File: src/rtl/d2d_pkg.sv
// d2d_pkg: shared definitions for the die-to-die adapter.
//   DATA_W / ADDR_W : payload widths.
//   d2d_beat_t      : one buffered transfer {data, addr[, parity]}.
//   d2d_parity      : even-parity helper (XOR reduction over data and address).
// Optional feature macro: D2D_PARITY_EN (adds a stored parity bit per beat).
package d2d_pkg;

    localparam int DATA_W = 32;
    localparam int ADDR_W = 16;

    typedef struct packed {
        logic [DATA_W-1:0] data;
        logic [ADDR_W-1:0] addr;
`ifdef D2D_PARITY_EN
        logic              parity;
`endif
    } d2d_beat_t;

    function automatic logic d2d_parity(input logic [DATA_W-1:0] data,
                                        input logic [ADDR_W-1:0] addr);
        return ^{data, addr};
    endfunction

endpackage

File: src/rtl/d2d_sync_fifo.sv
// d2d_sync_fifo: single-clock storage for the adapter (array, pointers, count).
// Ports:
//   clk, rst          clock and synchronous active-high reset
//   wr_en, wr_beat    write one beat (ignored when full)
//   rd_en, rd_beat    pop the head beat (ignored when empty); rd_beat is the head
//   full, empty       status decoded from the registered count
module d2d_sync_fifo
    import d2d_pkg::*;
#(
    parameter int DEPTH = 4
) (
    input  logic      clk,
    input  logic      rst,
    input  logic      wr_en,
    input  d2d_beat_t wr_beat,
    input  logic      rd_en,
    output d2d_beat_t rd_beat,
    output logic      full,
    output logic      empty
);

    localparam int PTR_W = $clog2(DEPTH);

    logic [PTR_W-1:0] wr_ptr_q, wr_ptr_d;
    logic [PTR_W-1:0] rd_ptr_q, rd_ptr_d;
    logic [PTR_W:0]   count_q, count_d;
    d2d_beat_t        mem_q [DEPTH];
    d2d_beat_t        mem_d [DEPTH];
    logic             wr_ok;
    logic             rd_ok;

    // Status flags and head entry from registered state only.
    always_comb begin
        full    = (count_q == (PTR_W+1)'(DEPTH));
        empty   = (count_q == '0);
        rd_beat = mem_q[rd_ptr_q];
        wr_ok   = wr_en && !full;
        rd_ok   = rd_en && !empty;
    end

    // Next-state: storage write, pointer advance (wraps modulo DEPTH), count update.
    always_comb begin
        mem_d    = mem_q;
        wr_ptr_d = wr_ptr_q;
        rd_ptr_d = rd_ptr_q;
        count_d  = count_q;
        if (wr_ok) begin
            mem_d[wr_ptr_q] = wr_beat;
            wr_ptr_d        = wr_ptr_q + PTR_W'(1);
        end else begin
            wr_ptr_d = wr_ptr_q;
        end
        if (rd_ok) begin
            rd_ptr_d = rd_ptr_q + PTR_W'(1);
        end else begin
            rd_ptr_d = rd_ptr_q;
        end
        case ({wr_ok, rd_ok})
            2'b10:   count_d = count_q + (PTR_W+1)'(1);
            2'b01:   count_d = count_q - (PTR_W+1)'(1);
            default: count_d = count_q;
        endcase
    end

    // State registers; reset discards every buffered beat.
    always_ff @(posedge clk) begin
        if (rst) begin
            wr_ptr_q <= '0;
            rd_ptr_q <= '0;
            count_q  <= '0;
            for (int i = 0; i < DEPTH; i++) begin
                mem_q[i] <= '0;
            end
        end else begin
            wr_ptr_q <= wr_ptr_d;
            rd_ptr_q <= rd_ptr_d;
            count_q  <= count_d;
            mem_q    <= mem_d;
        end
    end

endmodule

File: src/rtl/d2d_adapter.sv
// d2d_adapter: elastic valid/ready buffer at the chiplet boundary.
// Ports:
//   clk, rst_n                 clock; rst_n is a synchronous ACTIVE-HIGH reset
//   srcData/srcAddr/srcValid   source beat offer; srcReady = room available
//   dstData/dstAddr/dstValid   head beat (zeros when nothing valid); dstReady pops it
//   dstParity                  only with D2D_PARITY_EN: even parity of head {data, addr}
// Optional feature macro: D2D_PARITY_EN.
module d2d_adapter
    import d2d_pkg::*;
#(
    parameter int DEPTH = 4
) (
    input  logic              clk,
    input  logic              rst_n,
    input  logic [DATA_W-1:0] srcData,
    input  logic [ADDR_W-1:0] srcAddr,
    input  logic              srcValid,
    output logic              srcReady,
    output logic [DATA_W-1:0] dstData,
    output logic [ADDR_W-1:0] dstAddr,
    output logic              dstValid,
`ifdef D2D_PARITY_EN
    output logic              dstParity,
`endif
    input  logic              dstReady
);

    d2d_beat_t wr_beat;
    d2d_beat_t head_beat;
    logic      full;
    logic      empty;
    logic      push;
    logic      pop;

    // Handshake glue: ready/valid derive only from registered count and reset,
    // so there is no combinational path from dstReady to srcReady.
    always_comb begin
        srcReady     = !full && !rst_n;
        dstValid     = !empty && !rst_n;
        push         = srcValid && srcReady;
        pop          = dstValid && dstReady;
        wr_beat      = '0;
        wr_beat.data = srcData;
        wr_beat.addr = srcAddr;
`ifdef D2D_PARITY_EN
        wr_beat.parity = d2d_parity(srcData, srcAddr);
`endif
    end

    // Output masking: payload is all zeros whenever no beat is presented.
    always_comb begin
        if (dstValid) begin
            dstData = head_beat.data;
            dstAddr = head_beat.addr;
`ifdef D2D_PARITY_EN
            dstParity = head_beat.parity;
`endif
        end else begin
            dstData = '0;
            dstAddr = '0;
`ifdef D2D_PARITY_EN
            dstParity = 1'b0;
`endif
        end
    end

    d2d_sync_fifo #(.DEPTH(DEPTH)) u_fifo (
        .clk     (clk),
        .rst     (rst_n),
        .wr_en   (push),
        .wr_beat (wr_beat),
        .rd_en   (pop),
        .rd_beat (head_beat),
        .full    (full),
        .empty   (empty)
    );

endmodule

File: config.mk
export PLATFORM = asap7
export DESIGN_NAME = d2d_adapter
export DESIGN_NICKNAME = d
export VERILOG_FILES = /design/src/rtl/d2d_pkg.sv /design/src/rtl/d2d_sync_fifo.sv /design/src/rtl/d2d_adapter.sv
export SDC_FILE = /design/constraint.sdc
export NUM_CORES = 1
export LEC_CHECK = 0
export BUFFER_PORTS_ARGS = -buffer_cell BUFx2_ASAP7_75t_R
export CAP_MARGIN = 10
export CORE_ASPECT_RATIO = 1.1
export CORE_MARGIN = 2.5
export CORE_UTILIZATION = 53
export CORNER = TC
export DETAILED_ROUTE_END_ITERATION = 10
export PLACE_DENSITY = 0.78
export SYNTH_ARGS = -nofsm -noshare
export SYNTH_HDL_FRONTEND = slang
export SYNTH_SLANG_ARGS = --single-unit
File: constraint.sdc
# times in ps, capacitances in fF
create_clock -name clk -period 300 [get_ports clk]
set_input_delay 75 -clock clk [delete_from_list [all_inputs] [get_ports clk]]
set_output_delay 75 -clock clk [all_outputs]
set_load 5 [all_outputs]
==> results of run 1 <==
## stage by stage
step,instances,cell area [um^2]
2_1_floorplan,1189,145
3_3_place_gp,1343,152
3_5_place_dp,1343,152
4_1_cts,1405,168
5_1_grt,1413,171
6_report,1413,171
## power by group
group | internal (W) | total, W | switching, W
Clock | 0.000433 | 0.000742 | 0.000309
Sequential | 0.000821 | 0.000837 | 0.0000163
Combinational | 0.000155 | 0.000282 | 0.000127
Total | 0.00141 | 0.00186 | 0.000452
## logic make-up (layout without fill, tap and decap cells)
group / Yosys count / count (layout) / share of synthesized area, %
buffers and inverters: 326 / 424 / 13.3
xor gates and xnor gates: 2 / 2 / 0.221
DFF: 199 / 199 / 40.0
and+or+nand+nor: 124 / 124 / 7.56
AOI/OAI and AO/OA: 538 / 538 / 38.9
## timing repair
action / 4_1_cts / 5_1_grt
endpoints found under the hold margin: 0 / 0
setup endpoints to repair: 50 / 122
pin swaps: 7 / 34
resized for setup: 201 / 31
setup buffers: 15 / 6
gates cloned: 15 / 4
## flip-flops by register name (all words and copies together) (netlist names)
register         count
u_fifo.count_q       3
u_fifo.mem_q       192
u_fifo.rd_ptr_q      2
u_fifo.wr_ptr_q      2
## layout make-up
cell class / instances / area, um^2
clock inverters: 6 / 0.671
clock buffers: 26 / 5.96
inverters: 202 / 8.92
flip-flops and latches: 199 / 58.1
multi-input cells: 664 / 68.9
fillers: 1333 / 96.5
well taps: 126 / 3.67
repair buffers: 190 / 24.6
## metal layers
layer / part of all wire [%] / global-route usage, % / up-vias
M7: 0 / 0 / -
M6: 0 / 0 / 0
M5: 2.7 / 1.96 / 0
M4: 13 / 2.99 / 96
M3: 49 / 17.7 / 847
M2: 35 / 19.2 / 6083
M1: - / - / 4280
## worst max-delay path by stage
| stage | end |
|---|---|
| 6_report | dstData[13] |
| 3_3_place_gp | dstData[31] |
| 4_1_cts | dstData[8] |
| 3_5_place_dp | dstData[31] |
| 2_1_floorplan | dstData[31] |
| 5_1_grt | dstAddr[7] |
## cells in the final DEF, fill, tap and decap left out, drive strengths merged
master  count
OA211     291
BUF       216
INV       208
DFFHQN    199
AO21      194
NAND2     102
OA21       50
OR3         6
AND3        5
AND4        5
NOR2        2
OR4         2
AND2        2
XOR2        1
OA33        1
AOI21       1
AOI22       1
XNOR2       1
==> results.sh, run 1 <==
export IMPL_numCtsBuffers=17
export IMPL_wl_m3_mm=1.73
export IMPL_vias_per_cell=8.00
export IMPL_clock_path_buffers=2
export IMPL_most_common_cell_on_crit_path="BUFx4f_ASAP7_75t_R"
export IMPL_post_synth_top_area_fraction_pct=40.0
export IMPL_first_global_vias=10200
export IMPL_max_vdd_ir_drop_mv=7.96
export IMPL_grt_max_degree=128
export IMPL_crit_start="u_fifo.rd_ptr_q[0]"
export IMPL_hold_path_end="u_fifo.mem_q[76]"
export IMPL_synthesis_area_um2=145
export IMPL_area_delta_synth_final_pct=17.8
export IMPL_max_freq_mhz=2510
export IMPL_worst_path_max_fanout=8
export IMPL_r2r_end="u_fifo.mem_q[180]"
export IMPL_cts_htree_levels=4
export IMPL_rrSetupSlack_ps=3
export IMPL_grt_first_pass_wirelength_mm=5.26
export IMPL_insertion_delay_ps=87
export IMPL_core_area_um2=267
export IMPL_timing_hold_worst_path_depth=2
export IMPL_fin_worst_hold_slack_ps=20.6
export IMPL_timing_final_max_slew_violations=0
export IMPL_synth_seq_area_share_pct=40.0
export IMPL_postCtsHoldBufs=0
export IMPL_crit_reg2reg_launch="u_fifo.count_q[1]"
export IMPL_violated_checks="setup timing"
export IMPL_count_of_buffers_inserted_at_the_top_level_ports=101
export IMPL_firstDrtPassIters=4
export IMPL_dpl_worst_slack_ps=-8.65
export IMPL_status="finished with violations"
export IMPL_clock_sinks=199
export IMPL_tightestPinTransition_ps=128
export IMPL_timing_max_cap_violations=0
export IMPL_detailed_place_hpwl_mm=1.99
export IMPL_leakagePower_nw=205
export IMPL_die_width_um=20.8
export IMPL_ant_nets=0
export IMPL_grt_usage_pct=8.64
export IMPL_crit_path_end_kind="primary output"
export IMPL_final_util_pct=63.9
export IMPL_grt_setup_unrepaired="true"
export IMPL_syn_area_per_cell_um2=0.122
export IMPL_yosysUniqueCellTypes=24
export IMPL_setup_worst_path_class="reg -> out"
export IMPL_worst_clock_skew_ps=6.34
export IMPL_final_setup_violating_endpoints=50
export IMPL_critPathSlowestCell="DFFHQNx3_ASAP7_75t_R"
export IMPL_yosys_warnings=1
export IMPL_critPathBufInv=4
export IMPL_detailedRoute_firstIterationViolations=369
export IMPL_vias=11300
export IMPL_core_rowCount=63
export IMPL_critical_path_startpoint_type="flop"
export IMPL_timing_hold_worst_class="in -> reg"
export IMPL_worstPathRequired_ps=225
export IMPL_initial_core_utilization_pct=54.3
export IMPL_worst_r2r_cell_count=8
export IMPL_worstPathCellList="BUFx6f, BUFx12f, BUFx4f, OA211x2, OA21x2, BUFx4f"
export IMPL_path_depth=6
export IMPL_layout_nets=1326
export IMPL_synth_cells=1189
export IMPL_power_density_nw_per_um2=10900
export IMPL_fin_hold_viols=0
export IMPL_maxSlewHeadroom_pct=59.9
export IMPL_netlist_top_cells_area="DFFHQNx1_ASAP7_75t_R (40%), OA211x2_ASAP7_75t_R (23%), AO21x1_ASAP7_75t_R (12%)"
export IMPL_clkSlewWorstSetupHoldPaths_ps=22
export IMPL_routedWlPerCell_um=2.48
export IMPL_io_pins=102
export IMPL_final_period_minus_worst_setup_slack_ps=398
export IMPL_route_m4_wl_um=453
export IMPL_final_layout_size_suffix_gt1_share_pct=46.2
export IMPL_synth_top_cell_by_area="DFFHQNx1_ASAP7_75t_R"
export IMPL_die_area_um2=464
export IMPL_dominantRegCellSynth="DFFHQNx1_ASAP7_75t_R"
export IMPL_dieHeight_um=22.4
export IMPL_final_period_utilization_pct=133
export IMPL_post_layout_total_power_w=0.00186
export IMPL_post_route_worst_setup_slack_ps=-97.9
export IMPL_cts_root_buffer_type="BUFx4_ASAP7_75t_R"
export IMPL_crit_path_max_incr_delay_ps=74
export IMPL_synth_async_sr_flop_share_pct=0
export IMPL_overflow=0
export IMPL_fin_tns_setup_ps=-4521
export IMPL_post_synth_most_frequent_cells="OA211x2_ASAP7_75t_R (291), INVx1_ASAP7_75t_R (200), DFFHQNx1_ASAP7_75t_R (199)"
export IMPL_cp_arrival_ps=323
export IMPL_gpl_final_weighted_congestion=0.534
export IMPL_antennaDiodeCount=0
export IMPL_synth_seq_cells=199
export IMPL_routed_wirelength_mm=3.51
export IMPL_drc_errors=0
export IMPL_cts_tree="done"
export IMPL_length_of_routed_wiring_on_m2_mm=1.23
export IMPL_synthMostInstantiatedCell="OA211x2_ASAP7_75t_R"
export IMPL_synth_nets=1241
export IMPL_worst_path_dominant_cell_family="buffers and inverters"
export IMPL_holdCritStartpoint="srcData[12]"
No activity file was read; power rests on OpenSTA's default activity.
==> run 2, diff against run 1 <==
CORE_ASPECT_RATIO = 1.5   (was 1.1)
==> run 2 against run 1 <==
The flow still finishes with violations (setup timing); clock skew grew 0.39 ps; clock power grew 10%; die area grew 0.70%; power grew 3.8%; count of clock-buffer cells in the layout grew 4; cell count grew 2.9%; final area grew 2.0%; sequential power is essentially flat; largest power group unchanged.
==> results.sh, run 2 (synthesis results as in run 1) <==
export IMPL_status="finished with violations"
export IMPL_violated_checks="setup timing"
export IMPL_grt_first_pass_wirelength_mm=5.18
export IMPL_routed_wirelength_mm=3.67
export IMPL_insertion_delay_ps=88
export IMPL_die_width_um=18.5
export IMPL_ant_nets=0
export IMPL_fin_hold_viols=0
export IMPL_first_global_vias=10000
export IMPL_numPlacedInstances=1358
export IMPL_m4_usage_in_global_routing_pct=3.02
export IMPL_firstDrtPassIters=4
export IMPL_antennaDiodeCount=0
export IMPL_initial_core_utilization_pct=54.0
export IMPL_length_of_routed_wiring_on_m2_mm=1.22
export IMPL_count_of_buffers_inserted_at_the_top_level_ports=101
export IMPL_vias=11500
export IMPL_detailed_place_hpwl_mm=2.09
export IMPL_overflow=0
export IMPL_clock_sinks=199
export IMPL_timing_max_cap_violations=0
export IMPL_maxSlewHeadroom_pct=62.5
export IMPL_final_setup_violating_endpoints=145
export IMPL_numCtsBuffers=17
export IMPL_clkSlewWorstSetupHoldPaths_ps=18
export IMPL_largest_reg_flops=192
export IMPL_leakagePower_nw=211
export IMPL_timing_final_max_slew_violations=0
export IMPL_power_density_nw_per_um2=11100
export IMPL_post_route_worst_setup_slack_ps=-121
export IMPL_clock_path_buffers=2
export IMPL_global_route_peak_usage_layer="M3"
export IMPL_detailedRoute_firstIterationViolations=328
export IMPL_drc_errors=0
export IMPL_wl_m3_mm=1.90
export IMPL_dpl_worst_slack_ps=-12.9
export IMPL_gpl_final_weighted_congestion=0.549
export IMPL_dieHeight_um=25.3
export IMPL_final_layout_size_suffix_gt1_share_pct=46.6
export IMPL_grt_setup_unrepaired="true"
export IMPL_max_freq_mhz=2380
export IMPL_max_vdd_ir_drop_mv=4.35
export IMPL_tightestPinTransition_ps=120
export IMPL_cp_arrival_ps=346
export IMPL_vias_per_cell=7.89
export IMPL_postCtsHoldBufs=0
export IMPL_most_frequent_standard_cell_in_the_layout_excluding_fill_and_tap_cells="OA211x2_ASAP7_75t_R"
export IMPL_final_period_utilization_pct=140
export IMPL_area_delta_synth_final_pct=20.2
export IMPL_core_area_um2=269
export IMPL_cts_tree="done"
export IMPL_route_m4_wl_um=435
export IMPL_cell_area_placed_um2=152
export IMPL_worstPathRequired_ps=225
export IMPL_cts_htree_levels=4
export IMPL_top_regs="u_fifo.mem_q (192), u_fifo.count_q (3)"
export IMPL_layout_cell_area_non_filler_um2=174
export IMPL_critical_path_startpoint_type="flop"
export IMPL_io_pins=102
export IMPL_post_layout_total_power_w=0.00193
export IMPL_timing_hold_worst_class="in -> reg"
export IMPL_crit_path_end_kind="primary output"
export IMPL_largest_register="u_fifo.mem_q"
export IMPL_layout_nets=1345
export IMPL_cts_root_buffer_type="BUFx4_ASAP7_75t_R"
export IMPL_grt_max_degree=83
export IMPL_core_rowCount=74
export IMPL_layout_cells_non_filler=1454
export IMPL_grt_usage_pct=8.52
export IMPL_worst_path_max_fanout=53
export IMPL_die_area_um2=468
export IMPL_worst_clock_skew_ps=6.72
export IMPL_final_period_minus_worst_setup_slack_ps=421
export IMPL_grt_use_m2_pct=17.5
export IMPL_grt_use_m3_pct=18.2
export IMPL_final_cell_mix="OA211x2_ASAP7_75t_R (291), INVx1_ASAP7_75t_R (199), DFFHQNx1_ASAP7_75t_R (198)"
export IMPL_routedWlPerCell_um=2.52
export IMPL_setup_worst_path_class="reg -> out"
-- run 2: cell types whose count changed in the layout (fill, tap and decap cells not counted), moves of 2 or more --
cell / delta
BUFx2_ASAP7_75t_R: +2
BUFx24_ASAP7_75t_R: +3
INVx6_ASAP7_75t_R: -4
INVx3_ASAP7_75t_R: +2
BUFx6f_ASAP7_75t_R: -17
INVx5_ASAP7_75t_R: -2
BUFx3_ASAP7_75t_R: +23
BUFx10_ASAP7_75t_R: +2
BUFx4f_ASAP7_75t_R: +4
NAND2x1_ASAP7_75t_R: +5
BUFx8_ASAP7_75t_R: +2
BUFx16f_ASAP7_75t_R: +4
NAND2x2_ASAP7_75t_R: -5
-- run 2: cell type report --
type	count	area, um^2
clock buffers	30	7.35
clock inverters	2	0.146
fillers	1373	94.3
inverters	202	8.92
multi-input cells	664	68.8
flip-flops and latches	199	58.1
well taps	148	4.32
repair buffers	209	26.7
-- run 2: worst paths after layout --
| kind | from | to | slack, ps | cells after the start |
|---|---|---|---|---|
| min | srcData[3] | u_fifo.mem_q[19] | 21 | 2 |
| min reg2reg | u_fifo.wr_ptr_q[0] | u_fifo.wr_ptr_q[0] | 87 | 2 |
| max | u_fifo.rd_ptr_q[0] | dstAddr[14] | -121 | 6 |
| max reg2reg | u_fifo.count_q[1] | u_fifo.mem_q[57] | -15 | 10 |
-- run 2: repair_timing --
| action | 4_1_cts | 5_1_grt |
|---|---|---|
| pin swaps | 9 | 29 |
| gates cloned | 5 | 27 |
| setup buffers | 12 | 23 |
| setup endpoints to repair | 50 | 224 |
| resized for setup | 116 | 115 |
| endpoints found under the hold margin | 0 | 0 |
-- run 2: where the power goes --
group	total [W]	switching [W]	internal, W	leakage, nW
combinational	0.000275	0.000126	0.000148	156
clock	0.000818	0.000294	0.000524	11.5
sequential	0.000839	0.0000162	0.000823	44.0
total	0.00193	0.000436	0.00150	211
-- run 2: routing by layer --
metal	share of wire, %	vias up
M1	-	4318
M2	33	6228
M3	52	834
M4	12	85
M5	3.2	0
M6	0	0
M7	0	-
-- run 2: worst max-delay path, stage by stage, from the launching register on --
cell and delay [ps]:
DFFHQNx3_ASAP7_75t_R 75, BUFx3_ASAP7_75t_R 28, BUFx16f_ASAP7_75t_R 24, NAND2x1_ASAP7_75t_R 28, OA211x2_ASAP7_75t_R 30, OA21x2_ASAP7_75t_R 22, BUFx3_ASAP7_75t_R 23
-- run 2: stage by stage --
stage | hold slack (ps) | util, % | TNS, ps
after floorplan | 79.5 | - | 0
after global placement | 78.9 | 56.5 | -242
after detailed placement | 79.0 | 56.5 | -292
after CTS | 18.1 | 61.4 | -4658
after global routing | 14.2 | 64.9 | -6292
final | 21.1 | 64.9 | -5446
==> run 3, diff against run 2 <==
ABC_AREA = 1   (was unset)
==> run 3 against run 2 <==
Die area is 1.9% higher; synthesized cell count is 2.0% higher; core utilization is 3.9 points lower; sequential share of layout area is 1.2 points higher; largest cell class unchanged; final area is 3.6% lower; maximum frequency is 9.0% higher; worst hold slack better by 0.085 ps; power is 0.22% higher; first-iteration DRC count is 49% lower; combinational power is 39% higher; count of clock-buffer cells in the layout is 4 lower; cell count is 1.1% higher; the run still ends with setup timing unresolved.
==> results.sh, run 3 <==
export IMPL_status="finished with violations"
export IMPL_violated_checks="setup timing"
export IMPL_count_of_buffers_inserted_at_the_top_level_ports=101
export IMPL_wl_m3_mm=1.54
export IMPL_timing_max_cap_violations=0
export IMPL_initial_core_utilization_pct=53.9
export IMPL_grt_usage_pct=7.75
export IMPL_top_regs="u_fifo.mem_q (192), u_fifo.count_q (3)"
export IMPL_final_cell_mix="INVx1_ASAP7_75t_R (245), AOI21x1_ASAP7_75t_R (243), DFFHQNx1_ASAP7_75t_R (197)"
export IMPL_numCtsBuffers=17
export IMPL_cts_htree_levels=4
export IMPL_die_area_um2=476
export IMPL_fin_hold_viols=0
export IMPL_clock_sinks=199
export IMPL_dpl_worst_slack_ps=-18.8
export IMPL_route_m4_wl_um=290
export IMPL_first_global_vias=9634
export IMPL_fin_worst_hold_slack_ps=21.2
export IMPL_timing_hold_worst_class="in -> reg"
export IMPL_final_period_minus_worst_setup_slack_ps=386
export IMPL_max_freq_mhz=2590
export IMPL_insertion_delay_ps=86
export IMPL_syn_area_per_cell_um2=0.123
export IMPL_overflow=0
export IMPL_worst_clock_skew_ps=4.76
export IMPL_vias=10100
export IMPL_maxSlewHeadroom_pct=23.0
export IMPL_gpl_final_weighted_congestion=0.531
export IMPL_synthesis_area_um2=149
export IMPL_setup_worst_path_class="reg -> out"
export IMPL_critical_path_startpoint_type="flop"
export IMPL_netlist_top_cells_area="DFFHQNx1_ASAP7_75t_R (39%), AOI21x1_ASAP7_75t_R (19%), AO21x1_ASAP7_75t_R (11%)"
export IMPL_yosysUniqueCellTypes=22
export IMPL_cp_arrival_ps=311
export IMPL_yosys_warnings=1
export IMPL_synth_seq_area_share_pct=39.1
export IMPL_worstPathRequired_ps=225
export IMPL_layout_nets=1359
export IMPL_max_vdd_ir_drop_mv=4.38
export IMPL_dominantRegCellSynth="DFFHQNx1_ASAP7_75t_R"
export IMPL_dieHeight_um=25.5
export IMPL_clock_path_buffers=2
export IMPL_ant_nets=0
export IMPL_final_period_utilization_pct=129
export IMPL_detailedRoute_firstIterationViolations=167
export IMPL_final_util_pct=61.0
export IMPL_largest_register="u_fifo.mem_q"
export IMPL_drc_errors=0
export IMPL_die_width_um=18.7
export IMPL_most_frequent_standard_cell_in_the_layout_excluding_fill_and_tap_cells="INVx1_ASAP7_75t_R"
export IMPL_cell_area_placed_um2=159
export IMPL_postCtsHoldBufs=0
export IMPL_fill_cells=1487
export IMPL_tightestPinTransition_ps=247
export IMPL_detailed_place_hpwl_mm=1.99
export IMPL_cts_tree="done"
export IMPL_clkSlewWorstSetupHoldPaths_ps=18
export IMPL_layout_cell_area_non_filler_um2=168
export IMPL_length_of_routed_wiring_on_m2_mm=1.11
export IMPL_area_delta_synth_final_pct=13.1
export IMPL_core_area_um2=276
export IMPL_largest_reg_flops=192
export IMPL_post_synth_most_frequent_cells="INVx1_ASAP7_75t_R (249), AOI21x1_ASAP7_75t_R (243), DFFHQNx1_ASAP7_75t_R (199)"
export IMPL_post_route_worst_setup_slack_ps=-85.9
export IMPL_final_layout_size_suffix_gt1_share_pct=24.5
export IMPL_routedWlPerCell_um=2.06
export IMPL_power_density_nw_per_um2=11500
export IMPL_core_rowCount=75
export IMPL_grt_max_degree=86
export IMPL_worst_path_max_fanout=49
export IMPL_routed_wirelength_mm=3.02
export IMPL_io_pins=102
export IMPL_grt_setup_unrepaired="true"
export IMPL_vias_per_cell=6.88
export IMPL_leakagePower_nw=166
export IMPL_firstDrtPassIters=4
export IMPL_post_synth_top_area_fraction_pct=39.1
export IMPL_synth_async_sr_flop_share_pct=0
export IMPL_cts_root_buffer_type="BUFx4_ASAP7_75t_R"
export IMPL_final_setup_violating_endpoints=51
export IMPL_synthMostInstantiatedCell="INVx1_ASAP7_75t_R"
export IMPL_synth_seq_cells=199
export IMPL_timing_final_max_slew_violations=0
export IMPL_antennaDiodeCount=0
export IMPL_synth_top_cell_by_area="DFFHQNx1_ASAP7_75t_R"
export IMPL_crit_path_end_kind="primary output"
export IMPL_synth_cells=1213
export IMPL_synth_nets=1265
export IMPL_grt_first_pass_wirelength_mm=4.80
[run 3: cell types whose count changed after synthesis, moves of 5 or more]
cell                 change
INVx1_ASAP7_75t_R       +49
OR3x1_ASAP7_75t_R        -5
BUFx2_ASAP7_75t_R       -41
AOI21x1_ASAP7_75t_R    +242
OA21x2_ASAP7_75t_R      +49
BUFx6f_ASAP7_75t_R       +5
OA211x2_ASAP7_75t_R    -291
BUFx4f_ASAP7_75t_R       +7
NAND2x1_ASAP7_75t_R     -97
OAI21x1_ASAP7_75t_R    +100
[run 3: cell type report]
cell class / instances / area (um^2) / area share (%)
Multi-Input combinational cell: 664 / 70.3 / 41.8
Sequential cell: 199 / 58.1 / 34.5
Timing Repair Buffer: 175 / 18.0 / 10.7
Inverter: 250 / 11.1 / 6.61
Clock buffer: 26 / 5.79 / 3.44
Tap cell: 150 / 4.37 / 2.60
Clock inverter: 6 / 0.481 / 0.286
[run 3: critical path, cell delays in order, from the launching register on]
cell and delay [ps]:
DFFHQNx2_ASAP7_75t_R 75, BUFx24_ASAP7_75t_R 41, AO21x1_ASAP7_75t_R 31, AO21x1_ASAP7_75t_R 26, AOI21x1_ASAP7_75t_R 12, BUFx3_ASAP7_75t_R 27
[run 3: per-layer routing]
layer  vias to the layer above  GRT usage, %  share of wire [%]
M4                          71          2.38                9.6
M3                         443          16.2                 51
M7                           -             0                  0
M1                        4133             -                  -
M5                           0          2.32                3.0
M2                        5460          16.6                 37
M6                           0             0                  0
[run 3: cells by family after synthesis]
group / after synthesis / synth area share, %
flip-flops: 199 / 39.1
buffers and inverters: 350 / 13.7
AND/OR/NAND/NOR: 26 / 1.88
AO/OA/AOI/OAI: 636 / 45.1
XOR/XNOR: 2 / 0.216
[run 3: report_power, final]
| part | leakage (nW) | switching [W] | internal (W) | total (W) |
|---|---|---|---|---|
| clock | 9.32 | 0.000292 | 0.000415 | 0.000707 |
| combinational | 113 | 0.000220 | 0.000161 | 0.000381 |
| sequential | 44.0 | 0.0000172 | 0.000832 | 0.000849 |
| total | 166 | 0.000529 | 0.00141 | 0.00194 |
[run 3: repair_timing]
item | 4_1_cts | 5_1_grt
endpoints found under the hold margin | 0 | 0
resized for setup | 64 | 10
gates cloned | 2 | 2
pin swaps | 28 | 21
setup buffers | 6 | 7
endpoints found under the setup margin | 50 | 50
[run 3: final timing paths]
check	depth (start not counted)	slack, ps	end	from
max	5	-86	dstAddr[8]	u_fifo.rd_ptr_q[1]
min	3	21	u_fifo.mem_q[81]	srcData[17]
max reg2reg	9	-0.03	u_fifo.mem_q[138]	u_fifo.count_q[2]
min reg2reg	2	68	u_fifo.mem_q[102]	u_fifo.mem_q[102]
[run 3: metrics by stage]
step	power, W	instances	setup TNS [ps]
final	0.00194	1470	-3913
after global routing	0.00198	1470	-4558
after detailed placement	0.00123	1423	-748
after floorplan	0.00117	1213	0
after CTS	0.00193	1463	-3898
after global placement	0.00123	1423	-437
